`src/rtl/mips_pkg.sv`:
```
`default_nettype none
// ============================================================================
// Module      : mips_pkg
// Description : Types and constants shared by the PC sequencer and its
//               next-PC target calculator.
// Revision    : 1.0 - initial release
// ============================================================================
package mips_pkg;

  localparam int PC_W       = 32;
  localparam int WORD_SHIFT = 2;

  // Fetch/execute handshake states
  typedef enum logic [1:0] {
    BOOT  = 2'd0,
    FETCH = 2'd1,
    EXEC  = 2'd2
  } seq_state_t;

  // Next-PC source, listed from lowest to highest priority
  typedef enum logic [1:0] {
    SEQ = 2'd0,
    BR  = 2'd1,
    J   = 2'd2,
    JR  = 2'd3
  } pc_src_t;

endpackage
`default_nettype wire

```
`src/rtl/pc_target_calc.sv`:
```
`default_nettype none
// ============================================================================
// Module      : pc_target_calc
// Description : Combinational next-PC target generation and priority select
//               (jump_reg > jump > branch_taken > sequential).
// Revision    : 1.0 - initial release
// ============================================================================
module pc_target_calc
  import mips_pkg::*;
#(
  parameter int JIDX_W = 26
) (
  input  logic [PC_W-1:0]   pc_plus4,
  input  logic              branch_taken,
  input  logic [15:0]       branch_imm,
  input  logic              jump,
  input  logic [JIDX_W-1:0] jump_index,
  input  logic              jump_reg,
  input  logic [PC_W-1:0]   jr_target,
  output logic [PC_W-1:0]   target,
  output pc_src_t           src,
  output logic              jr_misaligned
);

  logic [PC_W-1:0] w_br_off;
  logic [PC_W-1:0] w_br_target;
  logic [PC_W-1:0] w_j_target;
  logic [PC_W-1:0] w_jr_target;

  // Word offset sign-extended and scaled to a byte offset
  assign w_br_off    = {{(PC_W-16-WORD_SHIFT){branch_imm[15]}}, branch_imm, {WORD_SHIFT{1'b0}}};
  assign w_br_target = pc_plus4 + w_br_off;

  // Region bits come from the delay-slot address (pc+4), not the jump itself
  assign w_j_target  = {pc_plus4[PC_W-1:JIDX_W+WORD_SHIFT], jump_index, {WORD_SHIFT{1'b0}}};

  // Register targets are forced to word alignment; the low bits only flag an error
  assign w_jr_target   = {jr_target[PC_W-1:WORD_SHIFT], {WORD_SHIFT{1'b0}}};
  assign jr_misaligned = |jr_target[WORD_SHIFT-1:0];

  // Priority select of the next-PC source
  always_comb begin
    target = pc_plus4;
    src    = SEQ;
    if (jump_reg) begin
      target = w_jr_target;
      src    = JR;
    end else if (jump) begin
      target = w_j_target;
      src    = J;
    end else if (branch_taken) begin
      target = w_br_target;
      src    = BR;
    end
  end

endmodule
`default_nettype wire

```
`src/rtl/pc_sequencer.sv`:
```
`default_nettype none
// ============================================================================
// Module      : pc_sequencer
// Description : PC register, instruction-fetch handshake and next-PC update
//               for the single-cycle MIPS core.
//               Optional macro DELAY_SLOT_EN: MIPS branch delay slot, the
//               taken target is held pending for one instruction.
// Revision    : 1.0 - initial release
// ============================================================================
module pc_sequencer
  import mips_pkg::*;
#(
  parameter logic [31:0] RESET_PC = 32'h0000_0000,
  parameter int          JIDX_W   = 26
) (
  input  logic              clk,
  input  logic              rst_n,
  output logic              fetch_req,
  output logic [31:0]       fetch_addr,
  input  logic              fetch_ack,
  input  logic              instr_done,
  input  logic              branch_taken,
  input  logic [15:0]       branch_imm,
  input  logic              jump,
  input  logic [JIDX_W-1:0] jump_index,
  input  logic              jump_reg,
  input  logic [31:0]       jr_target,
  output logic [31:0]       pc,
  output logic [31:0]       pc_plus4,
  output logic              redirect,
  output logic              align_err
);

  seq_state_t      r_state;
  logic [PC_W-1:0] r_pc;
  logic            r_fetch_req;
  logic            r_redirect;
  logic            r_align_err;

  logic [PC_W-1:0] w_pc_plus4;
  logic [PC_W-1:0] w_target;
  pc_src_t         w_src;
  logic            w_jr_misaligned;

  assign w_pc_plus4 = r_pc + 32'd4;

  pc_target_calc #(
    .JIDX_W (JIDX_W)
  ) u_target_calc (
    .pc_plus4      (w_pc_plus4),
    .branch_taken  (branch_taken),
    .branch_imm    (branch_imm),
    .jump          (jump),
    .jump_index    (jump_index),
    .jump_reg      (jump_reg),
    .jr_target     (jr_target),
    .target        (w_target),
    .src           (w_src),
    .jr_misaligned (w_jr_misaligned)
  );

`ifdef DELAY_SLOT_EN
  logic            r_pend_valid;
  logic [PC_W-1:0] r_pend_target;

  // Fetch FSM, PC update and delayed-transfer bookkeeping
  always_ff @(posedge clk or negedge rst_n) begin
    if (!rst_n) begin
      r_state       <= BOOT;
      r_pc          <= RESET_PC;
      r_fetch_req   <= 1'b0;
      r_redirect    <= 1'b0;
      r_align_err   <= 1'b0;
      r_pend_valid  <= 1'b0;
      r_pend_target <= '0;
    end else begin
      r_redirect <= 1'b0;
      case (r_state)
        BOOT: begin
          r_state     <= FETCH;
          r_fetch_req <= 1'b1;
        end
        FETCH: begin
          if (fetch_ack) begin
            r_state     <= EXEC;
            r_fetch_req <= 1'b0;
          end
        end
        EXEC: begin
          if (instr_done) begin
            r_state     <= FETCH;
            r_fetch_req <= 1'b1;
            if (r_pend_valid) begin
              // Delay-slot instruction retires: its own control inputs are ignored
              r_pc         <= r_pend_target;
              r_redirect   <= 1'b1;
              r_pend_valid <= 1'b0;
            end else begin
              r_pc <= w_pc_plus4;
              if (w_src != SEQ) begin
                r_pend_target <= w_target;
                r_pend_valid  <= 1'b1;
              end
              if (w_src == JR && w_jr_misaligned) begin
                r_align_err <= 1'b1;
              end
            end
          end
        end
        default: begin
          r_state     <= BOOT;
          r_fetch_req <= 1'b0;
        end
      endcase
    end
  end
`else
  // Fetch FSM and immediate PC update on instruction completion
  always_ff @(posedge clk or negedge rst_n) begin
    if (!rst_n) begin
      r_state     <= BOOT;
      r_pc        <= RESET_PC;
      r_fetch_req <= 1'b0;
      r_redirect  <= 1'b0;
      r_align_err <= 1'b0;
    end else begin
      r_redirect <= 1'b0;
      case (r_state)
        BOOT: begin
          r_state     <= FETCH;
          r_fetch_req <= 1'b1;
        end
        FETCH: begin
          if (fetch_ack) begin
            r_state     <= EXEC;
            r_fetch_req <= 1'b0;
          end
        end
        EXEC: begin
          if (instr_done) begin
            r_state     <= FETCH;
            r_fetch_req <= 1'b1;
            r_pc        <= w_target;
            r_redirect  <= (w_src != SEQ);
            if (w_src == JR && w_jr_misaligned) begin
              r_align_err <= 1'b1;
            end
          end
        end
        default: begin
          r_state     <= BOOT;
          r_fetch_req <= 1'b0;
        end
      endcase
    end
  end
`endif

  assign pc         = r_pc;
  assign pc_plus4   = w_pc_plus4;
  assign fetch_addr = r_pc;
  assign fetch_req  = r_fetch_req;
  assign redirect   = r_redirect;
  assign align_err  = r_align_err;

endmodule
`default_nettype wire

```
`config.mk`:
```
export PLATFORM = asap7
export DESIGN_NAME = pc_sequencer
export DESIGN_NICKNAME = d
export VERILOG_FILES = /design/src/rtl/mips_pkg.sv /design/src/rtl/pc_target_calc.sv /design/src/rtl/pc_sequencer.sv
export SDC_FILE = /design/constraint.sdc
export NUM_CORES = 1
export LEC_CHECK = 0
export BUFFER_PORTS_ARGS = -buffer_cell BUFx2_ASAP7_75t_R
export CORE_MARGIN = 1
export CORE_UTILIZATION = 49
export CORNER = BC
export DETAILED_ROUTE_END_ITERATION = 6
export PLACE_DENSITY = 0.84
export SLEW_MARGIN = 20
export SYNTH_ARGS = -nofsm -noshare
export SYNTH_HDL_FRONTEND = slang
export SYNTH_HIERARCHICAL = 1
export SYNTH_MINIMUM_KEEP_SIZE = 0
export SYNTH_SLANG_ARGS = --single-unit
```
`constraint.sdc`:
```
# times in ps, capacitances in fF
create_clock -name clk -period 520 [get_ports clk]
set_clock_uncertainty 15 [all_clocks]
set_input_delay 26 -clock clk [delete_from_list [all_inputs] [get_ports clk]]
set_output_delay 26 -clock clk [all_outputs]
set_load 1 [all_outputs]
```
Word-level counts from Yosys, hierarchy flattened
Index checks and enable logic that the tools add are counted.
{"block": "classes", "n_eq_ne": 5, "add_sub_neg": 2, "n_reduce_logical": 7, "n_mux": 14}
{"operator": "two-way mux 32 bit", "count": 3}
{"operator": "adder 32 x 3 -> 32 bit, second input constant", "count": 1}
{"operator": "adder 32 bit", "count": 1}
{"operator": "two-way mux 2 bit", "count": 4}
{"operator": "one-hot mux 2 bit (3 select lines)", "count": 1}
{"operator": "two-way mux 1 bit", "count": 5}
{"operator": "== test 2 bit, second input constant", "count": 2}
{"operator": "!= test 2 bit, second input constant", "count": 2}
{"operator": "AND reduction 2 bit", "count": 2}
{"operator": "one-hot mux 1 bit (3 select lines)", "count": 1}
{"operator": "AND reduction 3 bit", "count": 1}
{"operator": "== test 2 x 1 -> 1 bit, second input constant", "count": 1}
{"operator": "logical NOT 2 bit", "count": 1}
{"operator": "nonzero test 2 bit", "count": 1}
{"operator": "OR reduction 2 bit", "count": 1}
{"operator": "logical AND 1 bit", "count": 1}
{"block": "word_totals", "word_cells": 33, "input_bits": 81, "out_inout_bits": 99, "regBits": 37}

Logic depth before layout (Yosys ltp)
Gate-level depths: netlist of the first run.
{"block": "depth", "word_depth": 6, "mapped_depth": 16}

By module
Netlist of the first run, hierarchy kept.
{"module": "pc_target_calc", "area_per_inst_um2": 43.580, "cells_each": 405, "n_inst": 1}
{"module": "pc_sequencer", "area_per_inst_um2": 33.024, "cells_each": 265, "n_inst": 1}

Worst setup path before layout of the first run
Ideal clock, no wire load.
{"block": "synth_path", "path_type": "reg-to-reg", "start": "register r_pc[2] (netlist: fetch_addr[2])", "end": "register r_pc[19] (netlist: fetch_addr[19])", "t_arrival_ps": 435.0, "synth_period_minus_slack_ps": 455.4, "path_slack_ps": 64.6, "setup_time_ps": 5.4, "required_ps": 499.6, "stages_incl_launch_ff": 16, "cell_sequence": "DFFASRHQNx1 OR4x1 OR3x2 BUFx2 OR3x1 XNOR2x2 XOR2x2 AND4x1 AND3x1 AOI221x1 OA211x2 AO21x2 XOR2x1 OA211x2 AO21x2 AO21x1"}
{"block": "synth_via", "elab_chain_len": 5}
{"item": "start, declared", "line": "pc_sequencer.sv:35", "text": "logic [PC_W-1:0] r_pc;"}
{"item": "start signal, assigned", "line": "pc_sequencer.sv:143", "text": "r_pc <= w_target;"}
{"item": "adder 32 x 3 -> 32 bit", "line": "pc_sequencer.sv:45", "text": "assign w_pc_plus4 = r_pc + 32'd4;"}
{"item": "net pc_plus4[13]", "line": "pc_sequencer.sv:29", "text": "output logic [31:0] pc_plus4,"}
{"item": "adder 32 bit", "line": "pc_target_calc.sv:32", "text": "assign w_br_target = pc_plus4 + w_br_off;"}
{"item": "two-way mux 32 bit", "line": "pc_target_calc.sv:51", "text": "end else if (branch_taken) begin"}
{"item": "two-way mux 32 bit", "line": "pc_target_calc.sv:48", "text": "end else if (jump) begin"}
{"item": "two-way mux 32 bit", "line": "pc_target_calc.sv:45", "text": "if (jump_reg) begin"}
{"item": "net w_target[19]", "line": "pc_sequencer.sv:41", "text": "logic [PC_W-1:0] w_target;"}
The timed path passes the listed nets, and every way through them passes these cells.
A chain may end at the register's enable or synchronous reset.

Final worst setup path of the first run
{"block": "layout_path", "start": "register r_pc[3] (netlist: fetch_addr[3])", "end": "register r_pc[25] (netlist: fetch_addr[25])"}
{"block": "layout_via", "elab_chain_len": 5}
{"item": "adder 32 x 3 -> 32 bit (*)", "line": "pc_sequencer.sv:45"}
{"item": "adder 32 bit", "line": "pc_target_calc.sv:32"}
{"item": "two-way mux 32 bit (*)", "line": "pc_target_calc.sv:51"}
{"item": "two-way mux 32 bit (*)", "line": "pc_target_calc.sv:48"}
{"item": "two-way mux 32 bit (*)", "line": "pc_target_calc.sv:45"}
{"item": "net w_target[25]", "line": "pc_sequencer.sv:41"}
Mark *: on every way through the listed nets, which the timed path passes. The rest lies on a longest branch.

==> reports/qor_table.md, run 1 <==
| Quantity | Value | Unit |
| --- | --- | --- |
| Yosys warnings | 33 | - |
| Count of final hold-check violations | 6 | - |
| Static leakage | 55.3 | nW |
| Max Buffers Root-to-Sink | 2 | - |
| Initial Utilization | 49.4 | % |
| Buf+Inv Stages, Crit Path | 1 | - |
| Full die area | 210 | um^2 |
| Core Box Area | 155 | um^2 |
| Family with the most delay on the worst path | simple AND/OR/NAND/NOR gates | - |
| Post-DRT Antenna Nets | 0 | - |
| Delay contributed by the slowest stage of the critical path | 55 | ps |
| Status | finished, violations left | - |
| Most common cell after layout, fill and taps aside | BUFx2_ASAP7_75t_R | - |
| Number of global-route vias before repair | 6127 | - |
| Routed length on M4 | 259 | um |
| CP Launch Point | fetch_addr[3] | - |
| Critical path data required time | 543 | ps |
| Worst-case headroom to the max-slew limit | 23.4 | % |
| Number of H-tree levels | 2 | - |
| Total I/O pin count | 180 | - |
| Setup repair after global routing missed its margin | no | - |
| Maximum number of pins on one net before global-route repair | 67 | - |
| Placed cell count | 899 | - |
| Gate count after technology mapping | 670 | - |
| Peak clock frequency supported by timing | 2160 | MHz |
| Area added between synthesis and finish | 19.6 | % |
| Top area cells in the synthesized netlist | DFFASRHQNx1_ASAP7_75t_R (18%), XNOR2x2_ASAP7_75t_R (8.8%), AO21x1_ASAP7_75t_R (8.7%), BUFx2_ASAP7_75t_R (7.0%), AND2x2_ASAP7_75t_R (5.6%) | - |
| Share of post-route cells with drive strength above 1 | 49.3 | % |
| Largest fanout of any net on the critical path | 15 | - |
| Post-layout instance count excluding filler cells | 940 | - |
| Area fraction of the dominant cell type after synthesis | 17.8 | % |
| Cell Chain, Critical Path | OR4x1 > OR3x2 > OR4x1 > OAI21x1 > OA21x2 > XOR2x2 > AND2x2 > AO221x1 > AO22x1 > AO21x1 > OR4x1 > OA21x2 > XNOR2x1 > AO222x2 > BUFx2 > AO21x1 | - |
| Routed via count divided by cell count | 7.42 | - |
| #FFs+latches synth | 36 | - |
| Gr usage total | 11.2 | % |
| Cell repeated most along the worst path | OR4x1_ASAP7_75t_R | - |
| Wire length of the first global-routing pass | 3050 | um |
| Setup_tns | 0 | ps |
| Count of input and output buffers | 179 | - |
| Kind of critical path | reg -> reg | - |
| Netlist Area Pre-Place | 76.6 | um^2 |
| Area after DPL | 88.2 | um^2 |
| Final number of max-transition violations | 0 | - |
| Worst-skew pair later-pin latency | 42 | ps |
| Post-route DRC | 0 | - |
| Count of cell types in the netlist | 43 | - |
| Library cell with the largest summed area after synthesis | DFFASRHQNx1_ASAP7_75t_R | - |
| DRT Wirelength | 2000 | um |
| Number of nets at the end of the flow | 929 | - |
| Post-Synthesis Mean Instance Area | 0.114 | um^2 |
| Final critical-path share of the clock period | 89.2 | % |
| Avg WL per Cell | 2.13 | um |
| Violations in the final reports | hold timing | - |
| Worst hold slack across all endpoints | -2.55 | ps |
| Routed wl M3 | 942 | um |
| Fraction of registers with async set/reset | 100 | % |
| Transition time at the pin with the least slew margin | 245 | ps |
| Die Width | 14.5 | um |
| Type of the worst min-delay path | in -> async | - |
| Via total after detailed routing | 6975 | - |
| Crit path max-delay cell type | DFFASRHQNx1_ASAP7_75t_R | - |
| Count of standard-cell rows | 46 | - |
| Arr. time, crit path | 487 | ps |
| CTS sink cnt | 36 | - |
| Detailed-placement wirelength estimate | 1600 | um |
| Max-cap violation count | 0 | - |
| Total overflow reported by the global router | 0 | - |
| Die span in y | 14.5 | um |
| PD cells | 16300 | nW/um^2 |
| Critical register-to-register path startpoint | fetch_addr[3] | - |
| Number of failing setup endpoints in the final timing report | 0 | - |
| TritonCTS clock tree | built | - |
| Final total power | 1.49 | mW |
| Starting DRT DRC Count | 249 | - |
| Wire length on M2 | 664 | um |
| Register area share after synthesis | 17.8 | % |
| 1st-pass router iterations | 4 | - |
| Most instantiated flip-flop cell in the synthesis netlist | DFFASRHQNx1_ASAP7_75t_R | - |
| Post-cts resize count | 0 | - |
| Antenna Cells | 0 | - |
| Clock slew at the register clock pins of the worst setup and hold paths | 18 | ps |
| Capturing element type of the critical path | flop | - |
| VDD IR max | 3380 | uV |
| Highest-count cells in the layout ignoring fill and taps | BUFx2_ASAP7_75t_R (212), AO21x1_ASAP7_75t_R (76), INVx1_ASAP7_75t_R (61) | - |
| Root Driver | BUFx4_ASAP7_75t_R | - |
| CTS buffer count | 5 | - |
| Routability Congestion | 0.598 | - |
| Min Clock Period, post-route | 464 | ps |
| Worst Setup Start Kind | flop | - |
| Layout Cell Area excl Fill | 91.6 | um^2 |
==> cell usage after synthesis (2+ instances only) <==
library cell,count
OAI21x1_ASAP7_75t_R,13
OR5x1_ASAP7_75t_R,6
AO21x2_ASAP7_75t_R,2
DFFASRHQNx1_ASAP7_75t_R,36
AO22x1_ASAP7_75t_R,12
AND2x2_ASAP7_75t_R,49
OR3x1_ASAP7_75t_R,33
OR2x2_ASAP7_75t_R,14
AO221x1_ASAP7_75t_R,7
XNOR2x1_ASAP7_75t_R,2
AO21x1_ASAP7_75t_R,76
AO31x2_ASAP7_75t_R,2
NOR3x1_ASAP7_75t_R,2
AND4x1_ASAP7_75t_R,9
AO32x1_ASAP7_75t_R,4
AO211x2_ASAP7_75t_R,2
NOR2x1_ASAP7_75t_R,42
AND3x1_ASAP7_75t_R,20
BUFx2_ASAP7_75t_R,74
BUFx3_ASAP7_75t_R,3
OR4x1_ASAP7_75t_R,16
AND5x1_ASAP7_75t_R,9
MAJx2_ASAP7_75t_R,9
XOR2x1_ASAP7_75t_R,4
OA211x2_ASAP7_75t_R,12
XOR2x2_ASAP7_75t_R,23
XNOR2x2_ASAP7_75t_R,42
INVx1_ASAP7_75t_R,61
OA31x2_ASAP7_75t_R,2
OA222x2_ASAP7_75t_R,6
NAND2x1_ASAP7_75t_R,31
AOI21x1_ASAP7_75t_R,9
OA21x2_ASAP7_75t_R,25
AO222x2_ASAP7_75t_R,4
==> worst paths after layout <==
path                                   to  slack, ps  depth (start not counted)
max reg2reg                fetch_addr[25]         56                         16
min                        fetch_addr[28]         -3                          2
max                        fetch_addr[25]         56                         16
min reg2reg                     align_err         31                          2
max in group asynchronous   fetch_addr[4]        462                          2
min in group clk           fetch_addr[23]       -0.8                          3
==> metal layers <==
layer / vias to the layer above / share of wire (%) / track usage [%]
M2: 3619 / 33 / 26.0
M1: 2601 / - / -
M6: 2 / 0 / 0
M5: 2 / 6.9 / 4.72
M3: 601 / 47 / 21.8
M7: - / 0 / 0
M4: 150 / 13 / 2.24
==> area by class of cell <==
| cell class | instances | area (um^2) |
|---|---|---|
| Clock buffer | 7 | 0.977 |
| Fill cell | 822 | 63.3 |
| Multi-Input combinational cell | 494 | 54.5 |
| Sequential cell | 36 | 13.6 |
| Inverter | 61 | 2.67 |
| Timing Repair Buffer | 213 | 15.5 |
| Tie cell | 36 | 1.57 |
| Clock inverter | 1 | 0.102 |
| Tap cell | 92 | 2.68 |
==> registers in the layout, indices dropped and copies added, names as in the netlist <==
name / flops
r_state: 2
redirect: 1
fetch_addr: 32
align_err: 1
==> report_power, final <==
part,leakage [nW],internal [mW],switching [mW]
Clock,0.919,0.0504,0.0397
Sequential,4.13,0.175,0.0822
Combinational,50.2,0.621,0.523
Total,55.3,0.847,0.645
==> repair_timing <==
action | CTS | global route
setup buffers | 0 | 0
hold endpoints to repair | 58 | 3
endpoints found under the setup margin | 0 | 0
hold buffers | 30 | 3
==> cells by family after synthesis <==
logic type      after synthesis  share of synthesized area [%]
compound gates              178                           26.0
xor+xnor                     71                           15.0
other cells                   1                         0.0571
fa+ha+maj                    10                           1.81
buf+inv                     139                           11.1
flops                        36                           17.8
simple gates                235                           28.3
==> per-stage QoR <==
stage	utilization, %	setup slack (ps)	hold WS [ps]
floorplan	-	64.6	-5.90
global placement	56.9	78.4	29.7
detailed placement	56.9	72.8	30.5
CTS	59.0	60.2	0.360
global route	59.2	46.4	0.0540
finish	59.2	56.2	-2.55
No activity file was read; power rests on OpenSTA's default activity.
==> inputs of run 2 (changes only) <==
- RECOVER_POWER: unset -> 100
==> run 2 against run 1 <==
  * The flow finishes with violations (hold timing, capacitance limit, slew limit)
  * First-iteration DRC count is 1.6% lower
  * Routed wire length is essentially flat
  * Critical path depth is the same
  * Register-to-register slack got worse by 12 ps
  * Hold slack gained 1.2 ps
  * Sequential power about the same
  * Combinational power hardly changed
  * Largest cell class unchanged
==> reports/qor_table.md, run 2 (synthesis gave the netlist of run 1 again) <==
| Quantity | Value | Unit | Delta |
| --- | --- | --- | --- |
| Die span in y | 14.5 | um | unchanged |
| VDD IR max | 3400 | uV | +0.60% |
| Max-cap violation count | 1 | - | +1 |
| Wire length of the first global-routing pass | 3050 | um | unchanged |
| Die Width | 14.5 | um | unchanged |
| Layout Cell Area excl Fill | 91.5 | um^2 | -0.13% |
| Number of failing setup endpoints in the final timing report | 0 | - | unchanged |
| Initial Utilization | 49.4 | % | unchanged |
| Routed via count divided by cell count | 7.47 | - | +0.70% |
| Highest-count cells in the layout ignoring fill and taps | BUFx2_ASAP7_75t_R (213), AO21x1_ASAP7_75t_R (76), INVx1_ASAP7_75t_R (61) | - |  |
| Maximum number of pins on one net before global-route repair | 67 | - | unchanged |
| Routability Congestion | 0.598 | - | unchanged |
| Fillers | 826 | - | +0.49% |
| Number of global-route vias before repair | 6127 | - | unchanged |
| CTS sink cnt | 36 | - | unchanged |
| Antenna Cells | 0 | - | unchanged |
| Final number of max-transition violations | 67 | - | +67 |
| Worst Setup Start Kind | flop | - |  |
| Post-route DRC | 0 | - | unchanged |
| Crit path max-delay cell type | DFFASRHQNx1_ASAP7_75t_R | - |  |
| Worst-skew pair later-pin latency | 42 | ps | about the same |
| Number of H-tree levels | 2 | - | unchanged |
| Count of standard-cell rows | 46 | - | unchanged |
| Cell Chain, Critical Path | OR4x1 > OR3x1 > OR4x1 > OAI21x1 > OA21x2 > XOR2x2 > AND2x2 > AO221x1 > AO22x1 > AO21x1 > OR4x1 > OA21x2 > XNOR2x1 > AO222x2 > BUFx2 > AO21x1 | - |  |
| Most common cell after layout, fill and taps aside | BUFx2_ASAP7_75t_R | - |  |
| Total overflow reported by the global router | 0 | - | unchanged |
| 1st-pass router iterations | 4 | - | unchanged |
| Count of input and output buffers | 179 | - | unchanged |
| Switching pwr | 0.646 | mW | about the same |
| Via total after detailed routing | 7024 | - | +0.70% |
| Critical path data required time | 543 | ps | about the same |
| Gate power share | 76.7 | % | about the same |
| Clock slew at the register clock pins of the worst setup and hold paths | 18 | ps | about the same |
| Detailed-placement wirelength estimate | 1600 | um | unchanged |
| Violations in the final reports | hold timing, capacitance limit, slew limit | - |  |
| Root Driver | BUFx4_ASAP7_75t_R | - |  |
| Number of nets at the end of the flow | 929 | - | unchanged |
| Transition time at the pin with the least slew margin | 438 | ps | +193 ps |
| Arr. time, crit path | 498 | ps | +11 ps |
| Max Buffers Root-to-Sink | 2 | - | unchanged |
| Core Box Area | 155 | um^2 | unchanged |
| Full die area | 210 | um^2 | unchanged |
| Switching Share | 43.2 | % | -0.059 points |
| Worst hold slack across all endpoints | -1.33 | ps | +1.22 ps |
| Internal Dissipation | 0.850 | mW | +0.30% |
| Largest fanout of any net on the critical path | 15 | - | unchanged |
| Avg WL per Cell | 2.13 | um | about the same |
| Status | finished, violations left | - |  |
| Area of the multi-input gates | 54.4 | um^2 | -0.19% |
| Total I/O pin count | 180 | - | unchanged |
| Post-DRT Antenna Nets | 0 | - | unchanged |
| Setup repair after global routing missed its margin | no | - |  |
| Min Clock Period, post-route | 476 | ps | +11.7 ps |
| Final total power | 1.50 | mW | +0.19% |
| Type of the worst min-delay path | in -> async | - |  |
| PD cells | 16300 | nW/um^2 | +0.32% |
| CTS buffer count | 5 | - | unchanged |
| Kind of critical path | reg -> reg | - |  |
| Peak clock frequency supported by timing | 2100 | MHz | -2.5% |
| TritonCTS clock tree | built | - |  |
| Gr usage total | 11.2 | % | unchanged |
| Worst-case headroom to the max-slew limit | -37.0 | % | -60 points |
| Share of post-route cells with drive strength above 1 | 48.9 | % | -0.35 points |
| Static leakage | 55.0 | nW | -0.43% |
| Number of flip-flops in the largest register | 32 | - | unchanged |
| Delay contributed by the slowest stage of the critical path | 55 | ps | about the same |
| Capturing element type of the critical path | flop | - |  |
| Final critical-path share of the clock period | 91.4 | % | +2.3 points |
| Cell repeated most along the worst path | OR4x1_ASAP7_75t_R | - |  |
| Sequential power share | 17.2 | % | about the same |
| Starting DRT DRC Count | 245 | - | -1.6% |
| Area added between synthesis and finish | 19.5 | % |  |
| Area after DPL | 88.2 | um^2 | unchanged |
| Fraction of power consumed by the clock network | 6.0 | % | about the same |
| DRT Wirelength | 2000 | um | about the same |
| Register cell area after layout | 13.6 | um^2 | unchanged |
| Count of final hold-check violations | 7 | - | +1 |
| Setup_tns | 0 | ps | unchanged |
[run 2: per-stage QoR]
| step | utilization, % | worst slack [ps] | cells |
|---|---|---|---|
| floorplan | - | 64.6 | 705 |
| global placement | 56.9 | 78.4 | 899 |
| detailed placement | 56.9 | 72.8 | 899 |
| CTS | 59.0 | 60.2 | 937 |
| global route | 59.1 | 33.6 | 940 |
| finish | 59.1 | 44.5 | 940 |
[run 2: path summary, 6_finish.rpt]
path | startpoint | to | slack [ps] | depth (start not counted)
max | fetch_addr[3] | fetch_addr[25] | 44 | 16
min | rst_n | fetch_addr[29] | -1 | 2
max reg2reg | fetch_addr[3] | fetch_addr[25] | 44 | 16
min reg2reg | align_err | align_err | 31 | 2
max in group asynchronous | rst_n | fetch_addr[3] | 463 | 2
min in group clk | jr_target[23] | fetch_addr[23] | -0.5 | 3
[run 2: timing repair]
item                                   CTS  global route
gates resized for setup                  0             0
hold buffers                            30             3
endpoints found under the hold margin   58             3
setup buffers                            0             0
[run 2: power by group through the flow]
| stage | clock network, mW | logic [mW] | registers [mW] |
|---|---|---|---|
| finish | 0.0904 | 1.15 | 0.258 |
| global route | 0.0938 | 1.19 | 0.262 |
| CTS | 0.0902 | 1.14 | 0.257 |
| detailed placement | 0 | 1.13 | 0.259 |
| global placement | 0 | 1.12 | 0.258 |
| floorplan | 0 | 0.955 | 0.242 |
[run 2: critical path, delay by kind of cell, from the launching register on]
family                    cells  cell delay [ps]
AOI/OAI and AO/OA             8              162
xor gates and xnor gates      2               37
buffers and inverters         1               14
DFF                           1               55
and+or+nand+nor               5              182
[run 2: metal layers]
layer	routed length [um]	global-route usage, %
M7	0	0
M6	0	0
M5	140	4.72
M4	256	2.24
M3	935	21.8
M2	670	26.0
[run 2: cell type report]
cell class	count	area share, %
multi-input cells	494	59.4
repair buffers	213	17.0
flip-flops and latches	36	14.9
well taps	92	2.93
inverters	61	2.91
tie cells	36	1.72
clock buffers	7	1.07
clock inverters	1	0.112
